**config.mk**
```make
export PLATFORM = asap7
export DESIGN_NAME = top
export DESIGN_NICKNAME = d
export VERILOG_FILES = /design/src/rtl/top_pkg.sv /design/src/rtl/top_pwm_channel.sv /design/src/rtl/top.sv
export SDC_FILE = /design/constraint.sdc
export NUM_CORES = 1
export LEC_CHECK = 0
export BUFFER_PORTS_ARGS = -buffer_cell BUFx2_ASAP7_75t_R
export CAP_MARGIN = 20
export CORE_MARGIN = 0.75
export CORE_UTILIZATION = 50
export CORNER = TC
export CTS_CLUSTER_DIAMETER = 50
export DETAILED_ROUTE_END_ITERATION = 7
export PLACE_DENSITY = 0.76
export SLEW_MARGIN = 20
export SYNTH_ARGS = -nofsm -noshare
export SYNTH_HDL_FRONTEND = slang
export SYNTH_SLANG_ARGS = --single-unit
export TNS_END_PERCENT = 100
```
**constraint.sdc**
```tcl
# times in ps, capacitances in fF
create_clock -name clk -period 537 [get_ports clk]
set_input_delay 161.1 -clock clk [delete_from_list [all_inputs] [get_ports clk]]
set_output_delay 161.1 -clock clk [all_outputs]
set_load 3 [all_outputs]
```
**src/rtl/top_pkg.sv**
```systemverilog
// Shared constants, duty types and the hue-to-RGB colour wheel
// for the RGB fader.
package top_pkg;

  localparam int HUE_MAX   = 1535;
  localparam int PWM_BITS  = 8;
  localparam int SEG_COUNT = 6;
  localparam int HUE_BITS  = 11;

  typedef logic [PWM_BITS-1:0] duty_t;

  typedef struct packed {
    duty_t r;
    duty_t g;
    duty_t b;
  } rgb_duty_t;

  // Six 256-step segments; 255-frac is simply ~frac.
  function automatic rgb_duty_t hue_to_rgb(
    input logic [HUE_BITS-1:0] hue
  );
    rgb_duty_t d;
    logic [2:0] seg;
    duty_t      f;
    seg = hue[10:8];
    f   = hue[7:0];
    d   = '0;
    case (seg)
      3'd0: d = '{r: 8'hff, g: f,     b: 8'h00};
      3'd1: d = '{r: ~f,    g: 8'hff, b: 8'h00};
      3'd2: d = '{r: 8'h00, g: 8'hff, b: f    };
      3'd3: d = '{r: 8'h00, g: ~f,    b: 8'hff};
      3'd4: d = '{r: f,     g: 8'h00, b: 8'hff};
      3'd5: d = '{r: 8'hff, g: 8'h00, b: ~f   };
      default: d = '0;
    endcase
    return d;
  endfunction

endpackage

```
**src/rtl/top_pwm_channel.sv**
```systemverilog
// One PWM colour channel: duty register loaded at counter wrap,
// compare, active-low registered pin.
module pwm_channel
  import top_pkg::*;
(
  input  logic                clk,
  input  logic                reset,
  input  logic                i_load,
  input  duty_t               i_duty,
  input  logic [PWM_BITS-1:0] i_cnt,
  output logic                o_pin
);

  duty_t r_duty = '0;
  logic  r_pin  = 1'b1;
  logic  w_on;

  assign w_on  = (i_cnt < r_duty);
  assign o_pin = r_pin;

  always_ff @(posedge clk) begin
    if (reset) begin
      r_duty <= '0;
      r_pin  <= 1'b1;
    end else begin
      if (i_load) r_duty <= i_duty;
      r_pin <= ~w_on;
    end
  end

endmodule

```
**src/rtl/top.sv**
```systemverilog
// RGB colour-wheel fader with a 1 Hz status blink.
// Hue steps around the wheel; three PWM channels drive the LED.
module top
  import top_pkg::*;
#(
  parameter int CLK_HZ    = 12_000_000,
  parameter int STEP_DIV  = 7812,
  parameter int BLINK_DIV = 6_000_000
) (
  input  logic clk,
  input  logic reset,
  output logic LED,
  output logic RGB_R,
  output logic RGB_G,
  output logic RGB_B
);

  localparam int SW = (STEP_DIV  > 1) ? $clog2(STEP_DIV)  : 1;
  localparam int BW = (BLINK_DIV > 1) ? $clog2(BLINK_DIV) : 1;

  if (STEP_DIV < 1 || BLINK_DIV < 1 || CLK_HZ < 1) begin : g_bad_param
    $error("top: CLK_HZ and dividers must be positive");
  end

  logic [SW-1:0]       r_step    = '0;
  logic [BW-1:0]       r_blink   = '0;
  logic [HUE_BITS-1:0] r_hue     = '0;
  logic [PWM_BITS-1:0] r_pwm_cnt = '0;
  logic                r_led     = 1'b0;

  logic      w_step_tick;
  logic      w_blink_tick;
  logic      w_wrap;
  rgb_duty_t w_target;

  assign w_step_tick  = (r_step == SW'(STEP_DIV - 1));
  assign w_blink_tick = (r_blink == BW'(BLINK_DIV - 1));
  assign w_wrap       = (r_pwm_cnt == '1);
  // Built from the current hue, so a coincident step loads the old one.
  assign w_target     = hue_to_rgb(r_hue);
  assign LED          = r_led;

  always_ff @(posedge clk) begin
    if (reset) begin
      r_step    <= '0;
      r_blink   <= '0;
      r_hue     <= '0;
      r_pwm_cnt <= '0;
      r_led     <= 1'b0;
    end else begin
      r_step    <= w_step_tick ? '0 : r_step + 1'b1;
      r_blink   <= w_blink_tick ? '0 : r_blink + 1'b1;
      r_pwm_cnt <= r_pwm_cnt + 1'b1;
      if (w_blink_tick) r_led <= ~r_led;
      if (w_step_tick) begin
        r_hue <= (r_hue == HUE_BITS'(HUE_MAX)) ? '0 : r_hue + 1'b1;
      end
    end
  end

  pwm_channel u_r (
    .clk    (clk),
    .reset  (reset),
    .i_load (w_wrap),
    .i_duty (w_target.r),
    .i_cnt  (r_pwm_cnt),
    .o_pin  (RGB_R)
  );

  pwm_channel u_g (
    .clk    (clk),
    .reset  (reset),
    .i_load (w_wrap),
    .i_duty (w_target.g),
    .i_cnt  (r_pwm_cnt),
    .o_pin  (RGB_G)
  );

  pwm_channel u_b (
    .clk    (clk),
    .reset  (reset),
    .i_load (w_wrap),
    .i_duty (w_target.b),
    .i_cnt  (r_pwm_cnt),
    .o_pin  (RGB_B)
  );

endmodule

```
# After elaboration in Yosys (flattened, before gate mapping)
# Cells that the tools add are included.
[op_classes]
eq_ne = 9
add_sub_neg = 4
reduce_logical = 3
n_lt_le_gt_ge = 3
n_bitwise = 5
muxes = 2
[ops]
columns = ["operator", "n"]
rows = [
  ["one-hot mux 24 bit (6 select lines)", 1],
  ["less-than comparator 8 bit", 3],
  ["adder 23 x 1 -> 23 bit, second input constant", 1],
  ["equality test 23 bit, second input constant", 1],
  ["adder 13 x 1 -> 13 bit, second input constant", 1],
  ["equality test 13 bit, second input constant", 1],
  ["adder 11 x 1 -> 11 bit, second input constant", 1],
  ["equality test 11 bit, second input constant", 1],
  ["two-way mux 11 bit", 1],
  ["adder 8 x 1 -> 8 bit, second input constant", 1],
  ["equality test 8 bit, second input constant", 1],
  ["inverter 8 bit", 1],
  ["equality test 3 x 2 -> 1 bit, second input constant", 2],
  ["equality test 3 bit, second input constant", 2],
  ["inverter 1 bit", 4],
  ["OR reduction 2 bit", 2],
  ["equality test 3 x 1 -> 1 bit, second input constant", 1],
  ["zero test 3 bit", 1],
]
[totals]
inputBits = 2
reg_bits = 83

# Longest topological paths before layout
# Gate-level depths: netlist of the first run.
[depth]
depth_word = 2
mapped_depth = 7

# Modules after synthesis
# Synthesis of the first run repeated with hierarchy kept, for this count alone.
[unflattened]
cells_unflattened = 550
hier_area_um2 = 70.888
[by_module_without_submodules]
columns = ["module", "seq_area_each_um2", "area_each_um2", "n_inst", "cells_per_inst"]
rows = [
  ["top", 16.330, 47.575, 1, 379],
  ["pwm_channel", 2.624, 7.771, 3, 57],
]

# Least setup slack after synthesis of the first run
# No wires, ideal clock.
[synth_path]
path_type = "flip-flop to flip-flop"
startpoint = "register r_blink[0]"
endpoint = "register r_blink[20]"
setup_slack_ps = 229.6
stages_incl_launch_ff = 7
required_time_ps = 516.7
setup_time_ps = 20.3
arrival_ps = 287.1
synth_period_minus_slack_ps = 307.4
cell_sequence = "DFFHQNx1 > OR5x1 > OR4x1 > BUFx3 > OR4x1 > NAND2x1 > AND3x1"
[synth_between]
elab_chain_cells = 2
word_cells_on_any_way = 3
classes_between = "add/sub: 1; eq/ne: 1; reduce/logical: 1"
[synth_rtl]
columns = ["element", "line_no", "text"]
rows = [
  ["from (decl)", "top.sv:26", "logic [BW-1:0] r_blink = '0;"],
  ["from (signal assigned)", "top.sv:52", "r_blink <= w_blink_tick ? '0 : r_blink + 1'b1;"],
  ["branches (longest 2 deep; another with adder 23 x 1 -> 23 bit)", "n/a", ""],
]
# Several ways; the timed one is not identified.
# A chain may end at the register's enable or synchronous reset.

# Final worst setup path of the first run
[layout_path]
startpoint = "register r_pwm_cnt[1]"
endpoint = "register u_b.r_duty[0]"
[layout_between]
elab_chain_cells = 1
[layout_rtl]
columns = ["element", "line_no", "text"]
rows = [
  ["from (decl)", "top.sv:28", "logic [PWM_BITS-1:0] r_pwm_cnt = '0;"],
  ["from (signal assigned)", "top.sv:53", "r_pwm_cnt <= r_pwm_cnt + 1'b1;"],
  ["equality test 8 bit", "top.sv:38", "assign w_wrap = (r_pwm_cnt == '1);"],
  ["to (signal assigned)", "top_pwm_channel.sv:26", "if (i_load) r_duty <= i_duty;"],
  ["to (decl)", "top_pwm_channel.sv:14", "duty_t r_duty = '0;"],
]
# No other way between the ends.

==> tab_implementation.tex, run 1 <==
\begin{tabular}{lr}
\hline
Metric & Value \\
\hline
\multicolumn{2}{l}{\textbf{Run status}} \\
\quad Status & finished clean \\
\multicolumn{2}{l}{\textbf{Timing}} \\
\quad Tightest hold margin & 66.0 ps \\
\quad Final Hold Violating Endpoints & 0 \\
\quad Final critical delay including setup and external delays & between 300 and 400 ps \\
\quad Final worst path period share & between 60 and 70\% \\
\quad Slew at the pin closest to its max-slew limit & 190 ps \\
\quad Post-route clock skew & 5.52 ps \\
\quad Summed negative setup slack over all endpoints & 0 ps \\
\quad Peak Freq & 2940 MHz \\
\quad Setup repair after global routing missed its margin & false \\
\quad Total setup violations reported at the end of the flow & 0 \\
\quad Slew Viols, Final & 0 \\
\quad Worst-case headroom to the max-slew limit & between 40 and 50\% \\
\multicolumn{2}{l}{\textbf{CTS}} \\
\quad Clock Pin Slew Worst Setup and Hold Paths & 28 ps \\
\quad Gates resized, CTS repair & 0 \\
\quad TritonCTS clock tree & built \\
\quad Clock insertion delay at the later pin of the skew report & 67 ps \\
\quad Number of buffers inserted by post-CTS setup repair & 0 \\
\quad CTS buffer count & 9 \\
\quad Maximum count of clock buffers along a single path & 2 \\
\quad Root buf cell & BUFx4\_ASAP7\_75t\_R \\
\quad CTS Hold Buffers Added & 0 \\
\quad TritonCTS sink count & 83 \\
\quad H-Tree Level Count & 3 \\
\multicolumn{2}{l}{\textbf{Layout}} \\
\quad Most common cell after layout, fill and taps aside & DFFHQNx1\_ASAP7\_75t\_R \\
\quad Share of post-route cells with drive strength above 1 & 32.1\% \\
\quad Highest-count cells in the layout ignoring fill and taps & 83 x DFFHQNx1\_ASAP7\_75t\_R, 48 x NAND2x1\_ASAP7\_75t\_R, 43 x OA211x2\_ASAP7\_75t\_R, 36 x INVx1\_ASAP7\_75t\_R, 36 x AND3x1\_ASAP7\_75t\_R \\
\quad Layout overhead on the synthesized area & 3.51\% \\
\quad Number of fill cells & 605 \\
\quad Total inserted antenna cells & 0 \\
\quad Net count reported at finish & 458 \\
\multicolumn{2}{l}{\textbf{Logic synthesis}} \\
\quad Post-synthesis share of cell area spent on full adders, half adders and majority gates & 0\% \\
\quad Xor/xnor share of the synthesized area & 4.61\% \\
\quad Avg Synthesized Cell Area & 0.133 um2 \\
\quad Syn\_nets & 472 \\
\quad Main flop type after synthesis & DFFHQNx1\_ASAP7\_75t\_R \\
\quad Synthesis Warnings & 1 \\
\quad Area fraction in and, or, nand and nor cells after synthesis & 27.8\% \\
\quad Mapped Cells & 470 \\
\quad Count of state elements after synthesis & 83 \\
\quad Combinational family with the most area after synthesis & simple AND/OR/NAND/NOR gates \\
\quad Share of flip-flops with an asynchronous set or reset & 0\% \\
\quad Combined area of all synthesized cells & 62.6 um2 \\
\quad Compound-gate portion of the synthesized area & 22.3\% \\
\quad Sequential share of the synthesized area & around two fifths \\
\quad Synth unique cells & 33 \\
\multicolumn{2}{l}{\textbf{Route}} \\
\quad TritonRoute pass-1 iters & 4 \\
\quad Detailed Route Iter0 Violations & 89 \\
\quad Routed len/inst & $\sim$1.7 um \\
\quad Antenna-violating nets left & 0 \\
\quad DRC errors left & 0 \\
\quad Routed via count divided by cell count & around 7.2 \\
\quad Vias post-DR & 3889 \\
\quad Routed Wire Length & 897 um \\
\multicolumn{2}{l}{\textbf{Worst setup path}} \\
\quad Number of buffers and inverters on the critical path & 0 \\
\quad Highest cell delay on the worst timing path & 88 ps \\
\quad Critical R2R Launch & r\_pwm\_cnt[1]\$\_SDFF\_PP0\_ \\
\quad CP Class & reg -> reg \\
\quad Kind of start point of the critical path & register \\
\quad Capture point of the worst reg-to-reg path & u\_b.r\_duty[0]\$\_SDFFE\_PP0P\_ \\
\quad Crit-path max FO & 33 \\
\quad R2R Setup Slk & 197 ps \\
\quad Worst path slowest cell & DFFHQNx1\_ASAP7\_75t\_R \\
\quad Data required, critical path & 598 ps \\
\quad Crit. End Element & register \\
\quad Arrival @ worst endpoint & 401 ps \\
\quad Cell-by-cell trace of the critical path & OR5x1 -> OR3x1 -> OR2x6 -> AO221x1 -> OA211x2 \\
\quad Cell depth of the worst flop-to-flop path & 5 \\
\quad Cell family contributing the most delay on the critical path & simple AND/OR/NAND/NOR gates \\
\multicolumn{2}{l}{\textbf{Power}} \\
\quad Peak VDD IR & $\sim$0.0028 V \\
\quad Leakage power figure & 61.6 nW \\
\quad Pwr per Cell Area & about 4700 nW/um2 \\
\multicolumn{2}{l}{\textbf{Floorplan}} \\
\quad Initial standard-cell utilization of the core & slightly above 50\% \\
\quad Floorplan die area & around 160 um2 \\
\quad Die Width & 12.7 um \\
\quad Standard-cell rows & 41 \\
\quad Core area & 124 um2 \\
\quad Floorplan die height & around 13 um \\
\quad I/O pins & 6 \\
\multicolumn{2}{l}{\textbf{Place}} \\
\quad DPL Wire Length & between 600 and 700 um \\
\quad Port bufs & 5 \\
\quad Last weighted congestion value of the routability-driven placer & 0.532 \\
\multicolumn{2}{l}{\textbf{Global routing}} \\
\quad Total routing usage reported by global routing & 7.08\% \\
\quad Maximum number of pins on one net before global-route repair & 48 \\
\quad Via count of the first global-routing pass & 3557 \\
\quad Wire length of the first global-routing pass & around 1.5 mm \\
\quad Total congestion overflow & 0 \\
\multicolumn{2}{l}{\textbf{Hold path}} \\
\quad Instance count along the most critical hold path & 2 \\
\quad Hold Path End & r\_blink[4]\$\_SDFF\_PP0\_ \\
\quad Launch instance of the worst min-delay path & r\_blink[4]\$\_SDFF\_PP0\_ \\
\quad Type of the worst min-delay path & reg -> reg \\
\multicolumn{2}{l}{\textbf{Job}} \\
\quad Max-cap check violation count & 0 \\
\hline
\end{tabular}
[registers in the layout, summed over array words and instances, names as in the netlist]
name	flops
r_blink	23
u_b.r_duty	8
u_b.o_pin	1
u_r.r_duty	8
r_pwm_cnt	8
u_r.o_pin	1
r_step	13
r_hue	11
LED	1
u_g.r_duty	8
u_g.o_pin	1
[cell usage after synthesis, drive strengths merged, types with 12 or more instances]
cell type / n / area share, %
OR3: 24 / 3.4
OR2: 19 / 2.8
AND3: 36 / 5.0
INV: 36 / 2.5
XOR2: 12 / 3.1
AND2: 29 / 4.1
OA211: 43 / 8.0
AO21: 20 / 2.8
BUF: 31 / 4.1
OR4: 14 / 2.3
DFFHQN: 83 / 39
NAND2: 48 / 6.7
[final cells by class]
class	instances	area [um2]	area share [%]
tap	82	2.39	3.69
clock buffer	9	0.919	1.42
inverter	36	1.57	2.43
clock inverter	7	0.962	1.48
sequential	83	24.2	37.3
timing repair buffer	6	0.510	0.787
multi-input combinational	320	34.3	52.9
[per-stage QoR]
| step | power [mW] | cell area [um2] | instances | utilization [%] | setup slack (ps) |
|---|---|---|---|---|---|
| detailed placement | 0.204 | 63.0 | 527 | 50.9 | 161 |
| global placement | 0.204 | 63.0 | 527 | 50.9 | 164 |
| CTS | 0.309 | 64.8 | 543 | 52.4 | 198 |
| global route | 0.316 | 64.8 | 543 | 52.4 | 188 |
| finish | 0.308 | 64.8 | 543 | 52.4 | 197 |
| floorplan | 0.205 | 62.6 | 470 | - | 230 |
[report_power, final]
part	switching, mW	internal, mW	total (mW)
Combinational	0.00463	0.00483	0.00950
Sequential	0.00318	0.184	0.187
Clock	0.0724	0.0391	0.111
Total	0.0802	0.227	0.308
[worst register-to-register path, stage delays in order (launching register included)]
cell and delay [ps]:
DFFHQNx1_ASAP7_75t_R 88, OR5x1_ASAP7_75t_R 71, OR3x1_ASAP7_75t_R 49, OR2x6_ASAP7_75t_R 46, AO221x1_ASAP7_75t_R 48, OA211x2_ASAP7_75t_R 35
[metal layers]
metal	global-route usage, %	routed length (um)	vias up
M7	0	0	-
M6	0	0	0
M5	1.86	14	0
M4	2.07	32	11
M3	15.3	482	85
M2	15.1	367	2147
M1	-	-	1646
[kinds of logic (layout without fill, tap and decap cells)]
group | after synthesis | after routing
buffers and inverters | 67 | 58
and+or+nand+nor | 191 | 191
AOI/OAI and AO/OA | 111 | 111
xor gates and xnor gates | 18 | 18
DFF | 83 | 83
[how the worst max path moves through the flow]
stage / start / endpoint / slack, ps / cells after the start
2_1_floorplan: r_blink[0]$_SDFF_PP0_ / r_blink[20]$_SDFF_PP0_ / 230 / 6
3_3_place_gp: reset / r_step[7]$_SDFF_PP0_ / 164 / 5
3_5_place_dp: reset / r_step[7]$_SDFF_PP0_ / 161 / 5
4_1_cts: r_blink[0]$_SDFF_PP0_ / r_blink[22]$_SDFF_PP0_ / 198 / 5
5_1_grt: r_pwm_cnt[1]$_SDFF_PP0_ / u_b.r_duty[4]$_SDFFE_PP0P_ / 188 / 5
6_report: r_pwm_cnt[1]$_SDFF_PP0_ / u_b.r_duty[0]$_SDFFE_PP0P_ / 197 / 5
(Power assumes the default switching activity.)
==> inputs of run 2 (changes only) <==
--- a/config.mk
+++ b/config.mk
@@ -5,6 +5,7 @@
 export SDC_FILE = /design/constraint.sdc
 export NUM_CORES = 1
 export LEC_CHECK = 0
+export ABC_AREA = 1
 export BUFFER_PORTS_ARGS = -buffer_cell BUFx2_ASAP7_75t_R
 export CAP_MARGIN = 20
 export CORE_MARGIN = 0.75
==> constraint.sdc (replaced) <==
# times in ps, capacitances in fF
create_clock -name clk -period 350 [get_ports clk]
set_input_delay 105 -clock clk [delete_from_list [all_inputs] [get_ports clk]]
set_output_delay 105 -clock clk [all_outputs]
set_load 3 [all_outputs]
==> tab_implementation.tex, run 2 <==
\begin{tabular}{lr}
\hline
Metric & Value \\
\hline
\multicolumn{2}{l}{\textbf{CTS}} \\
\quad Number of buffers inserted by post-CTS setup repair & 0 \\
\quad Root buf cell & BUFx4\_ASAP7\_75t\_R \\
\quad Clock Pin Slew Worst Setup and Hold Paths & 25 ps \\
\quad TritonCTS sink count & between 80 and 90 \\
\quad CTS Hold Buffers Added & 0 \\
\quad H-Tree Level Count & 3 \\
\quad Gates resized, CTS repair & 0 \\
\quad CTS buffer count & 9 \\
\quad Maximum count of clock buffers along a single path & 2 \\
\quad TritonCTS clock tree & built \\
\quad Clock insertion delay at the later pin of the skew report & 66 ps \\
\multicolumn{2}{l}{\textbf{Logic synthesis}} \\
\quad Count of state elements after synthesis & between 80 and 90 \\
\quad Main flop type after synthesis & DFFHQNx1\_ASAP7\_75t\_R \\
\quad Commonest cells post-synth & 89 x NAND2x1\_ASAP7\_75t\_R, 86 x INVx1\_ASAP7\_75t\_R, 83 x DFFHQNx1\_ASAP7\_75t\_R \\
\quad Synthesis Warnings & 1 \\
\quad Synth unique cells & 28 \\
\quad Most common cell in the synthesized netlist & NAND2x1\_ASAP7\_75t\_R \\
\quad Sequential share of the synthesized area & 29.3\% \\
\quad Syn\_nets & 668 \\
\quad Mapped Cells & 666 \\
\quad Largest cells by area after synthesis & DFFHQNx1\_ASAP7\_75t\_R 29\%, NAND2x1\_ASAP7\_75t\_R 9.4\%, NAND3x1\_ASAP7\_75t\_R 9.1\% \\
\quad Combined area of all synthesized cells & 82.5 um2 \\
\quad Avg Synthesized Cell Area & 0.124 um2 \\
\quad Area fraction of the dominant cell type after synthesis & around 30\% \\
\quad Library cell occupying the most area in the post-synthesis netlist & DFFHQNx1\_ASAP7\_75t\_R \\
\quad Share of flip-flops with an asynchronous set or reset & 0\% \\
\multicolumn{2}{l}{\textbf{Route}} \\
\quad Routed Wire Length & between 1 and 1.5 mm \\
\quad DRC errors left & 0 \\
\quad TritonRoute pass-1 iters & 4 \\
\quad Total length of routed M4 wires & 59 um \\
\quad M2 routed wirelength after detailed routing & 492 um \\
\quad Routed len/inst & 1.56 um \\
\quad Vias post-DR & 4999 \\
\quad Uppermost layer routed & M5 \\
\quad Routed via count divided by cell count & 6.61 \\
\quad Detailed Route Iter0 Violations & 67 \\
\quad Antenna-violating nets left & 0 \\
\quad Routed M3 length & 602 um \\
\multicolumn{2}{l}{\textbf{Place}} \\
\quad Last weighted congestion value of the routability-driven placer & roughly 0.57 \\
\quad Port bufs & 5 \\
\quad DPL Wire Length & approximately 930 um \\
\multicolumn{2}{l}{\textbf{Worst setup path}} \\
\quad Critical R2R Launch & r\_pwm\_cnt[4]\$\_SDFF\_PP0\_ \\
\quad R2R Setup Slk & just over 50 ps \\
\quad Data required, critical path & 408 ps \\
\quad Crit-path max FO & 13 \\
\quad Kind of start point of the critical path & register \\
\quad Crit. End Element & register \\
\quad Critical path launch point & r\_pwm\_cnt[4]\$\_SDFF\_PP0\_ \\
\quad CP Class & reg -> reg \\
\quad Arrival @ worst endpoint & 357 ps \\
\multicolumn{2}{l}{\textbf{Timing}} \\
\quad Peak Freq & 3350 MHz \\
\quad Tightest hold margin & 60.5 ps \\
\quad Summed negative setup slack over all endpoints & 0 ps \\
\quad Worst-case headroom to the max-slew limit & 49.4\% \\
\quad Post-route clock skew & 4.37 ps \\
\quad Final Hold Violating Endpoints & 0 \\
\quad Slew at the pin closest to its max-slew limit & 162 ps \\
\quad Final critical delay including setup and external delays & 299 ps \\
\quad Setup repair after global routing missed its margin & false \\
\quad Total setup violations reported at the end of the flow & 0 \\
\quad Final worst path period share & a little under nine tenths \\
\quad Slew Viols, Final & 0 \\
\multicolumn{2}{l}{\textbf{Global routing}} \\
\quad Wire length of the first global-routing pass & $\sim$2.1 mm \\
\quad Total congestion overflow & 0 \\
\quad Total routing usage reported by global routing & 7.49\% \\
\quad Maximum number of pins on one net before global-route repair & 28 \\
\quad Via count of the first global-routing pass & 4760 \\
\multicolumn{2}{l}{\textbf{Job}} \\
\quad Max-cap check violation count & 0 \\
\multicolumn{2}{l}{\textbf{Power}} \\
\quad Peak VDD IR & 0.00182 V \\
\quad Leakage power figure & 78.6 nW \\
\quad Pwr per Cell Area & 6050 nW/um2 \\
\multicolumn{2}{l}{\textbf{Layout}} \\
\quad Flip-flop count of the largest register after layout & 23 \\
\quad Layout overhead on the synthesized area & 4.42\% \\
\quad Net count reported at finish & 659 \\
\quad Highest-count cells in the layout ignoring fill and taps & 89 x NAND2x1\_ASAP7\_75t\_R, 85 x INVx1\_ASAP7\_75t\_R, 83 x DFFHQNx1\_ASAP7\_75t\_R, 59 x OAI21x1\_ASAP7\_75t\_R, 57 x AOI21x1\_ASAP7\_75t\_R \\
\quad Share of post-route cells with drive strength above 1 & 16.9\% \\
\quad Number of fill cells & 804 \\
\quad Most common cell after layout, fill and taps aside & NAND2x1\_ASAP7\_75t\_R \\
\quad Register bank with the most flops & r\_blink \\
\quad Total inserted antenna cells & 0 \\
\quad Registers with the highest flip-flop counts & r\_blink x23, r\_step x13, r\_hue x11 \\
\multicolumn{2}{l}{\textbf{Hold path}} \\
\quad Launch instance of the worst min-delay path & r\_blink[21]\$\_SDFF\_PP0\_ \\
\quad Type of the worst min-delay path & reg -> reg \\
\multicolumn{2}{l}{\textbf{Floorplan}} \\
\quad Core area & 162 um2 \\
\quad Die Width & 14.3 um \\
\quad Floorplan die height & 14.3 um \\
\quad Initial standard-cell utilization of the core & 50.8\% \\
\quad I/O pins & 6 \\
\quad Floorplan die area & 206 um2 \\
\quad Standard-cell rows & 47 \\
\multicolumn{2}{l}{\textbf{Run status}} \\
\quad Status & finished clean \\
\hline
\end{tabular}
[run 2: cell types whose count changed in the layout (fill, tap and decap cells not counted), moves of 20 or more]
cell,delta
OR3x1_ASAP7_75t_R,-20
INVx1_ASAP7_75t_R,+49
NOR2x1_ASAP7_75t_R,+46
AOI21x1_ASAP7_75t_R,+55
NAND2x1_ASAP7_75t_R,+41
OAI21x1_ASAP7_75t_R,+48
OA211x2_ASAP7_75t_R,-43
NAND3x1_ASAP7_75t_R,+47
[run 2: area by class of cell]
| class | count | area (um2) | area share, % |
|---|---|---|---|
| multi-input combinational | 454 | 51.3 | 59.5 |
| sequential | 83 | 24.2 | 28.1 |
| inverter | 89 | 3.95 | 4.59 |
| tap | 94 | 2.74 | 3.18 |
| clock buffer | 15 | 2.16 | 2.50 |
| timing repair buffer | 20 | 1.74 | 2.01 |
| clock inverter | 1 | 0.0729 | 0.0846 |
[run 2: cells by family (layout without fill, tap and decap cells)]
family | Yosys count | count (layout) | synth area share [%]
adder cells (fa/ha/maj) | 12 | 12 | 1.91
AND/OR/NAND/NOR | 278 | 278 | 35.7
buffers and inverters | 129 | 125 | 8.50
AO/OA/AOI/OAI | 141 | 141 | 20.1
flip-flops | 83 | 83 | 29.3
XOR/XNOR | 23 | 23 | 4.47
[run 2: worst paths after layout]
| kind | to | depth (start not counted) |
|---|---|---|
| min reg2reg | r_blink[21]$_SDFF_PP0_ | 1 |
| min | r_blink[21]$_SDFF_PP0_ | 1 |
| max | u_b.r_duty[1]$_SDFFE_PP0P_ | 6 |
| max reg2reg | u_b.r_duty[1]$_SDFFE_PP0P_ | 6 |
[run 2: power by group]
| part | switching, mW | internal (mW) |
|---|---|---|
| clock | 0.0953 | 0.119 |
| sequential | 0.00299 | 0.282 |
| combinational | 0.0142 | 0.00780 |
| total | 0.113 | 0.409 |
[run 2: per-layer routing]
metal  track usage (%)  vias to the layer above
M2                16.8                     2727
M5                2.24                        0
M6                   0                        0
M1                   -                     2131
M4                1.97                       19
M3                15.3                      122
M7                   0                        -
[run 2: critical path, stage by stage (launching register included)]
cell and delay [ps]:
DFFHQNx1_ASAP7_75t_R 82, INVx1_ASAP7_75t_R 44, NAND3x1_ASAP7_75t_R 43, NOR3x1_ASAP7_75t_R 30, BUFx3_ASAP7_75t_R 47, NAND3x1_ASAP7_75t_R 26
AOI21x1_ASAP7_75t_R 15
[run 2: through the flow]
stage,setup WS [ps],cells,utilization [%],power (mW),cell area [um2]
after floorplan,54.4,666,-,0.316,82.5
final,51.3,756,53.0,0.522,86.2
after CTS,50.4,756,53.0,0.525,86.2
after detailed placement,55.7,740,51.7,0.319,83.9
after global placement,58.6,740,51.7,0.319,83.9
after global routing,39.5,756,53.0,0.535,86.2
==> inputs of run 3 (changes only) <==
--- a/config.mk
+++ b/config.mk
@@ -13,7 +13,7 @@
 export CORNER = TC
 export CTS_CLUSTER_DIAMETER = 50
 export DETAILED_ROUTE_END_ITERATION = 7
-export PLACE_DENSITY = 0.76
+export PLACE_DENSITY_LB_ADDON = 0.3
 export SLEW_MARGIN = 20
 export SYNTH_ARGS = -nofsm -noshare
 export SYNTH_HDL_FRONTEND = slang
==> tab_implementation.tex, run 3 (same netlist as run 2, synthesis figures left out) <==
\begin{tabular}{lr}
\hline
Metric & Value \\
\hline
\multicolumn{2}{l}{\textbf{CTS}} \\
\quad CTS buffer count & 9 \\
\quad TritonCTS clock tree & built \\
\quad Root buf cell & BUFx4\_ASAP7\_75t\_R \\
\quad Clock Pin Slew Worst Setup and Hold Paths & 27 ps \\
\quad Number of buffers inserted by post-CTS setup repair & 0 \\
\quad TritonCTS sink count & 83 \\
\quad Clock insertion delay at the later pin of the skew report & 66 ps \\
\quad H-Tree Level Count & 3 \\
\quad CTS Hold Buffers Added & 0 \\
\quad Maximum count of clock buffers along a single path & 2 \\
\quad Gates resized, CTS repair & 0 \\
\multicolumn{2}{l}{\textbf{Floorplan}} \\
\quad Die Width & 14.3 um \\
\quad Core area & 162 um2 \\
\quad Initial standard-cell utilization of the core & $\sim$51\% \\
\quad Standard-cell rows & between 40 and 50 \\
\quad I/O pins & 6 \\
\quad Floorplan die area & 206 um2 \\
\quad Floorplan die height & approximately 14 um \\
\multicolumn{2}{l}{\textbf{Route}} \\
\quad TritonRoute pass-1 iters & 4 \\
\quad Detailed Route Iter0 Violations & 73 \\
\quad Vias post-DR & between 4000 and 5000 \\
\quad Routed Wire Length & 1.22 mm \\
\quad Routed M3 length & 655 um \\
\quad Total length of routed M4 wires & 44 um \\
\quad Routed via count divided by cell count & 6.62 \\
\quad M2 routed wirelength after detailed routing & 497 um \\
\quad Antenna-violating nets left & 0 \\
\quad DRC errors left & 0 \\
\quad Routed len/inst & 1.62 um \\
\multicolumn{2}{l}{\textbf{Timing}} \\
\quad Setup repair after global routing missed its margin & false \\
\quad Summed negative setup slack over all endpoints & 0 ps \\
\quad Final worst path period share & 87.9\% \\
\quad Peak Freq & between 3000 and 4000 MHz \\
\quad Slew Viols, Final & 0 \\
\quad Post-route clock skew & 4.59 ps \\
\quad Tightest hold margin & slightly below 60 ps \\
\quad Final critical delay including setup and external delays & 308 ps \\
\quad Worst-case headroom to the max-slew limit & 51.1\% \\
\quad Total setup violations reported at the end of the flow & 0 \\
\quad Final Hold Violating Endpoints & 0 \\
\quad Slew at the pin closest to its max-slew limit & 156 ps \\
\multicolumn{2}{l}{\textbf{Layout}} \\
\quad Share of post-route cells with drive strength above 1 & 16.4\% \\
\quad Layout overhead on the synthesized area & 3.78\% \\
\quad Number of fill cells & roughly 840 \\
\quad Total inserted antenna cells & 0 \\
\quad Flip-flop count of the largest register after layout & 23 \\
\quad Register bank with the most flops & r\_blink \\
\quad Most common cell after layout, fill and taps aside & NAND2x1\_ASAP7\_75t\_R \\
\quad Net count reported at finish & 655 \\
\quad Highest-count cells in the layout ignoring fill and taps & 89 x NAND2x1\_ASAP7\_75t\_R, 85 x INVx1\_ASAP7\_75t\_R, 83 x DFFHQNx1\_ASAP7\_75t\_R, 59 x OAI21x1\_ASAP7\_75t\_R, 57 x AOI21x1\_ASAP7\_75t\_R \\
\quad Registers with the highest flip-flop counts & r\_blink x23, r\_step x13, r\_hue x11 \\
\multicolumn{2}{l}{\textbf{Job}} \\
\quad Max-cap check violation count & 0 \\
\multicolumn{2}{l}{\textbf{Power}} \\
\quad Pwr per Cell Area & between 5000 and 6000 nW/um2 \\
\quad Leakage power figure & 77.8 nW \\
\quad Total power after layout & 0.500 mW \\
\quad Switching share of power & about a quarter \\
\quad Share of power burned in registers & 57.1\% \\
\quad Switching power of the nets & $\sim$0.12 mW \\
\quad Power Internal & 0.380 mW \\
\quad Proportion of power drawn by the clock network & 38.7\% \\
\quad Peak VDD IR & between 0.002 and 0.0025 V \\
\quad Combinational fraction of design power & 4.2\% \\
\multicolumn{2}{l}{\textbf{Global routing}} \\
\quad Via count of the first global-routing pass & 4958 \\
\quad Total congestion overflow & 0 \\
\quad Total routing usage reported by global routing & 7.64\% \\
\quad Maximum number of pins on one net before global-route repair & 32 \\
\quad Wire length of the first global-routing pass & between 2 and 2.5 mm \\
\multicolumn{2}{l}{\textbf{Worst setup path}} \\
\quad Crit-path max FO & 13 \\
\quad Cell depth of the worst flop-to-flop path & 9 \\
\quad CP Class & reg -> reg \\
\quad Crit. End Element & register \\
\quad Data required, critical path & 402 ps \\
\quad Kind of start point of the critical path & register \\
\quad Arrival @ worst endpoint & approximately 360 ps \\
\multicolumn{2}{l}{\textbf{Place}} \\
\quad DPL Wire Length & 960 um \\
\quad Port bufs & 5 \\
\quad Last weighted congestion value of the routability-driven placer & 0.548 \\
\multicolumn{2}{l}{\textbf{Hold path}} \\
\quad Type of the worst min-delay path & reg -> reg \\
\quad Instance count along the most critical hold path & 1 \\
\multicolumn{2}{l}{\textbf{Run status}} \\
\quad Status & finished clean \\
\hline
\end{tabular}
==> run 3: power groups by stage <==
stage | logic (mW) | clock network, mW | registers [mW]
2_1_floorplan | 0.0202 | 0 | 0.296
3_3_place_gp | 0.0209 | 0 | 0.297
3_5_place_dp | 0.0212 | 0 | 0.298
4_1_cts | 0.0213 | 0.197 | 0.285
5_1_grt | 0.0221 | 0.204 | 0.285
6_report | 0.0211 | 0.193 | 0.285
==> run 3: final cells by class <==
type	count	area, um2	area share [%]
clock buffer	12	1.59	1.86
clock inverter	4	0.350	0.409
multi-input combinational	454	51.3	59.9
sequential	83	24.2	28.3
timing repair buffer	16	1.50	1.75
inverter	89	3.95	4.61
tap	94	2.74	3.20
==> run 3: worst paths after layout <==
check                         start                     end  slack [ps]
max           r_blink[0]$_SDFF_PP0_  r_blink[16]$_SDFF_PP0_          42
min          r_blink[21]$_SDFF_PP0_  r_blink[21]$_SDFF_PP0_          59
max reg2reg   r_blink[0]$_SDFF_PP0_  r_blink[16]$_SDFF_PP0_          42
min reg2reg  r_blink[21]$_SDFF_PP0_  r_blink[21]$_SDFF_PP0_          59
==> run 3: stage by stage <==
step	instances	worst slack (ps)	util, %	area, um2
after floorplan	666	54.4	-	82.5
after global placement	736	52.1	51.5	83.7
after detailed placement	736	44.3	51.5	83.7
after CTS	752	43.1	52.7	85.6
after global routing	752	29.6	52.7	85.6
final	752	42.3	52.7	85.6
==> run 3: per-layer routing <==
layer / GRT usage, % / vias up / part of all wire, %
M3: 16.9 / 99 / 54
M6: 0 / 0 / 0
M1: - / 2123 / -
M2: 16.3 / 2739 / 41
M5: 2.06 / 0 / 1.5
M4: 1.49 / 16 / 3.6
M7: 0 / - / 0
==> run 3: worst max-delay path, stage by stage, from the launching register on <==
cell	delay, ps
DFFHQNx1_ASAP7_75t_R	73
NOR2x2_ASAP7_75t_R	25
NAND2x2_ASAP7_75t_R	24
INVx2_ASAP7_75t_R	16
NAND2x2_ASAP7_75t_R	16
NOR2x1_ASAP7_75t_R	21
AOI21x1_ASAP7_75t_R	40
BUFx6f_ASAP7_75t_R	38
INVx2_ASAP7_75t_R	21
AOI21x1_ASAP7_75t_R	16
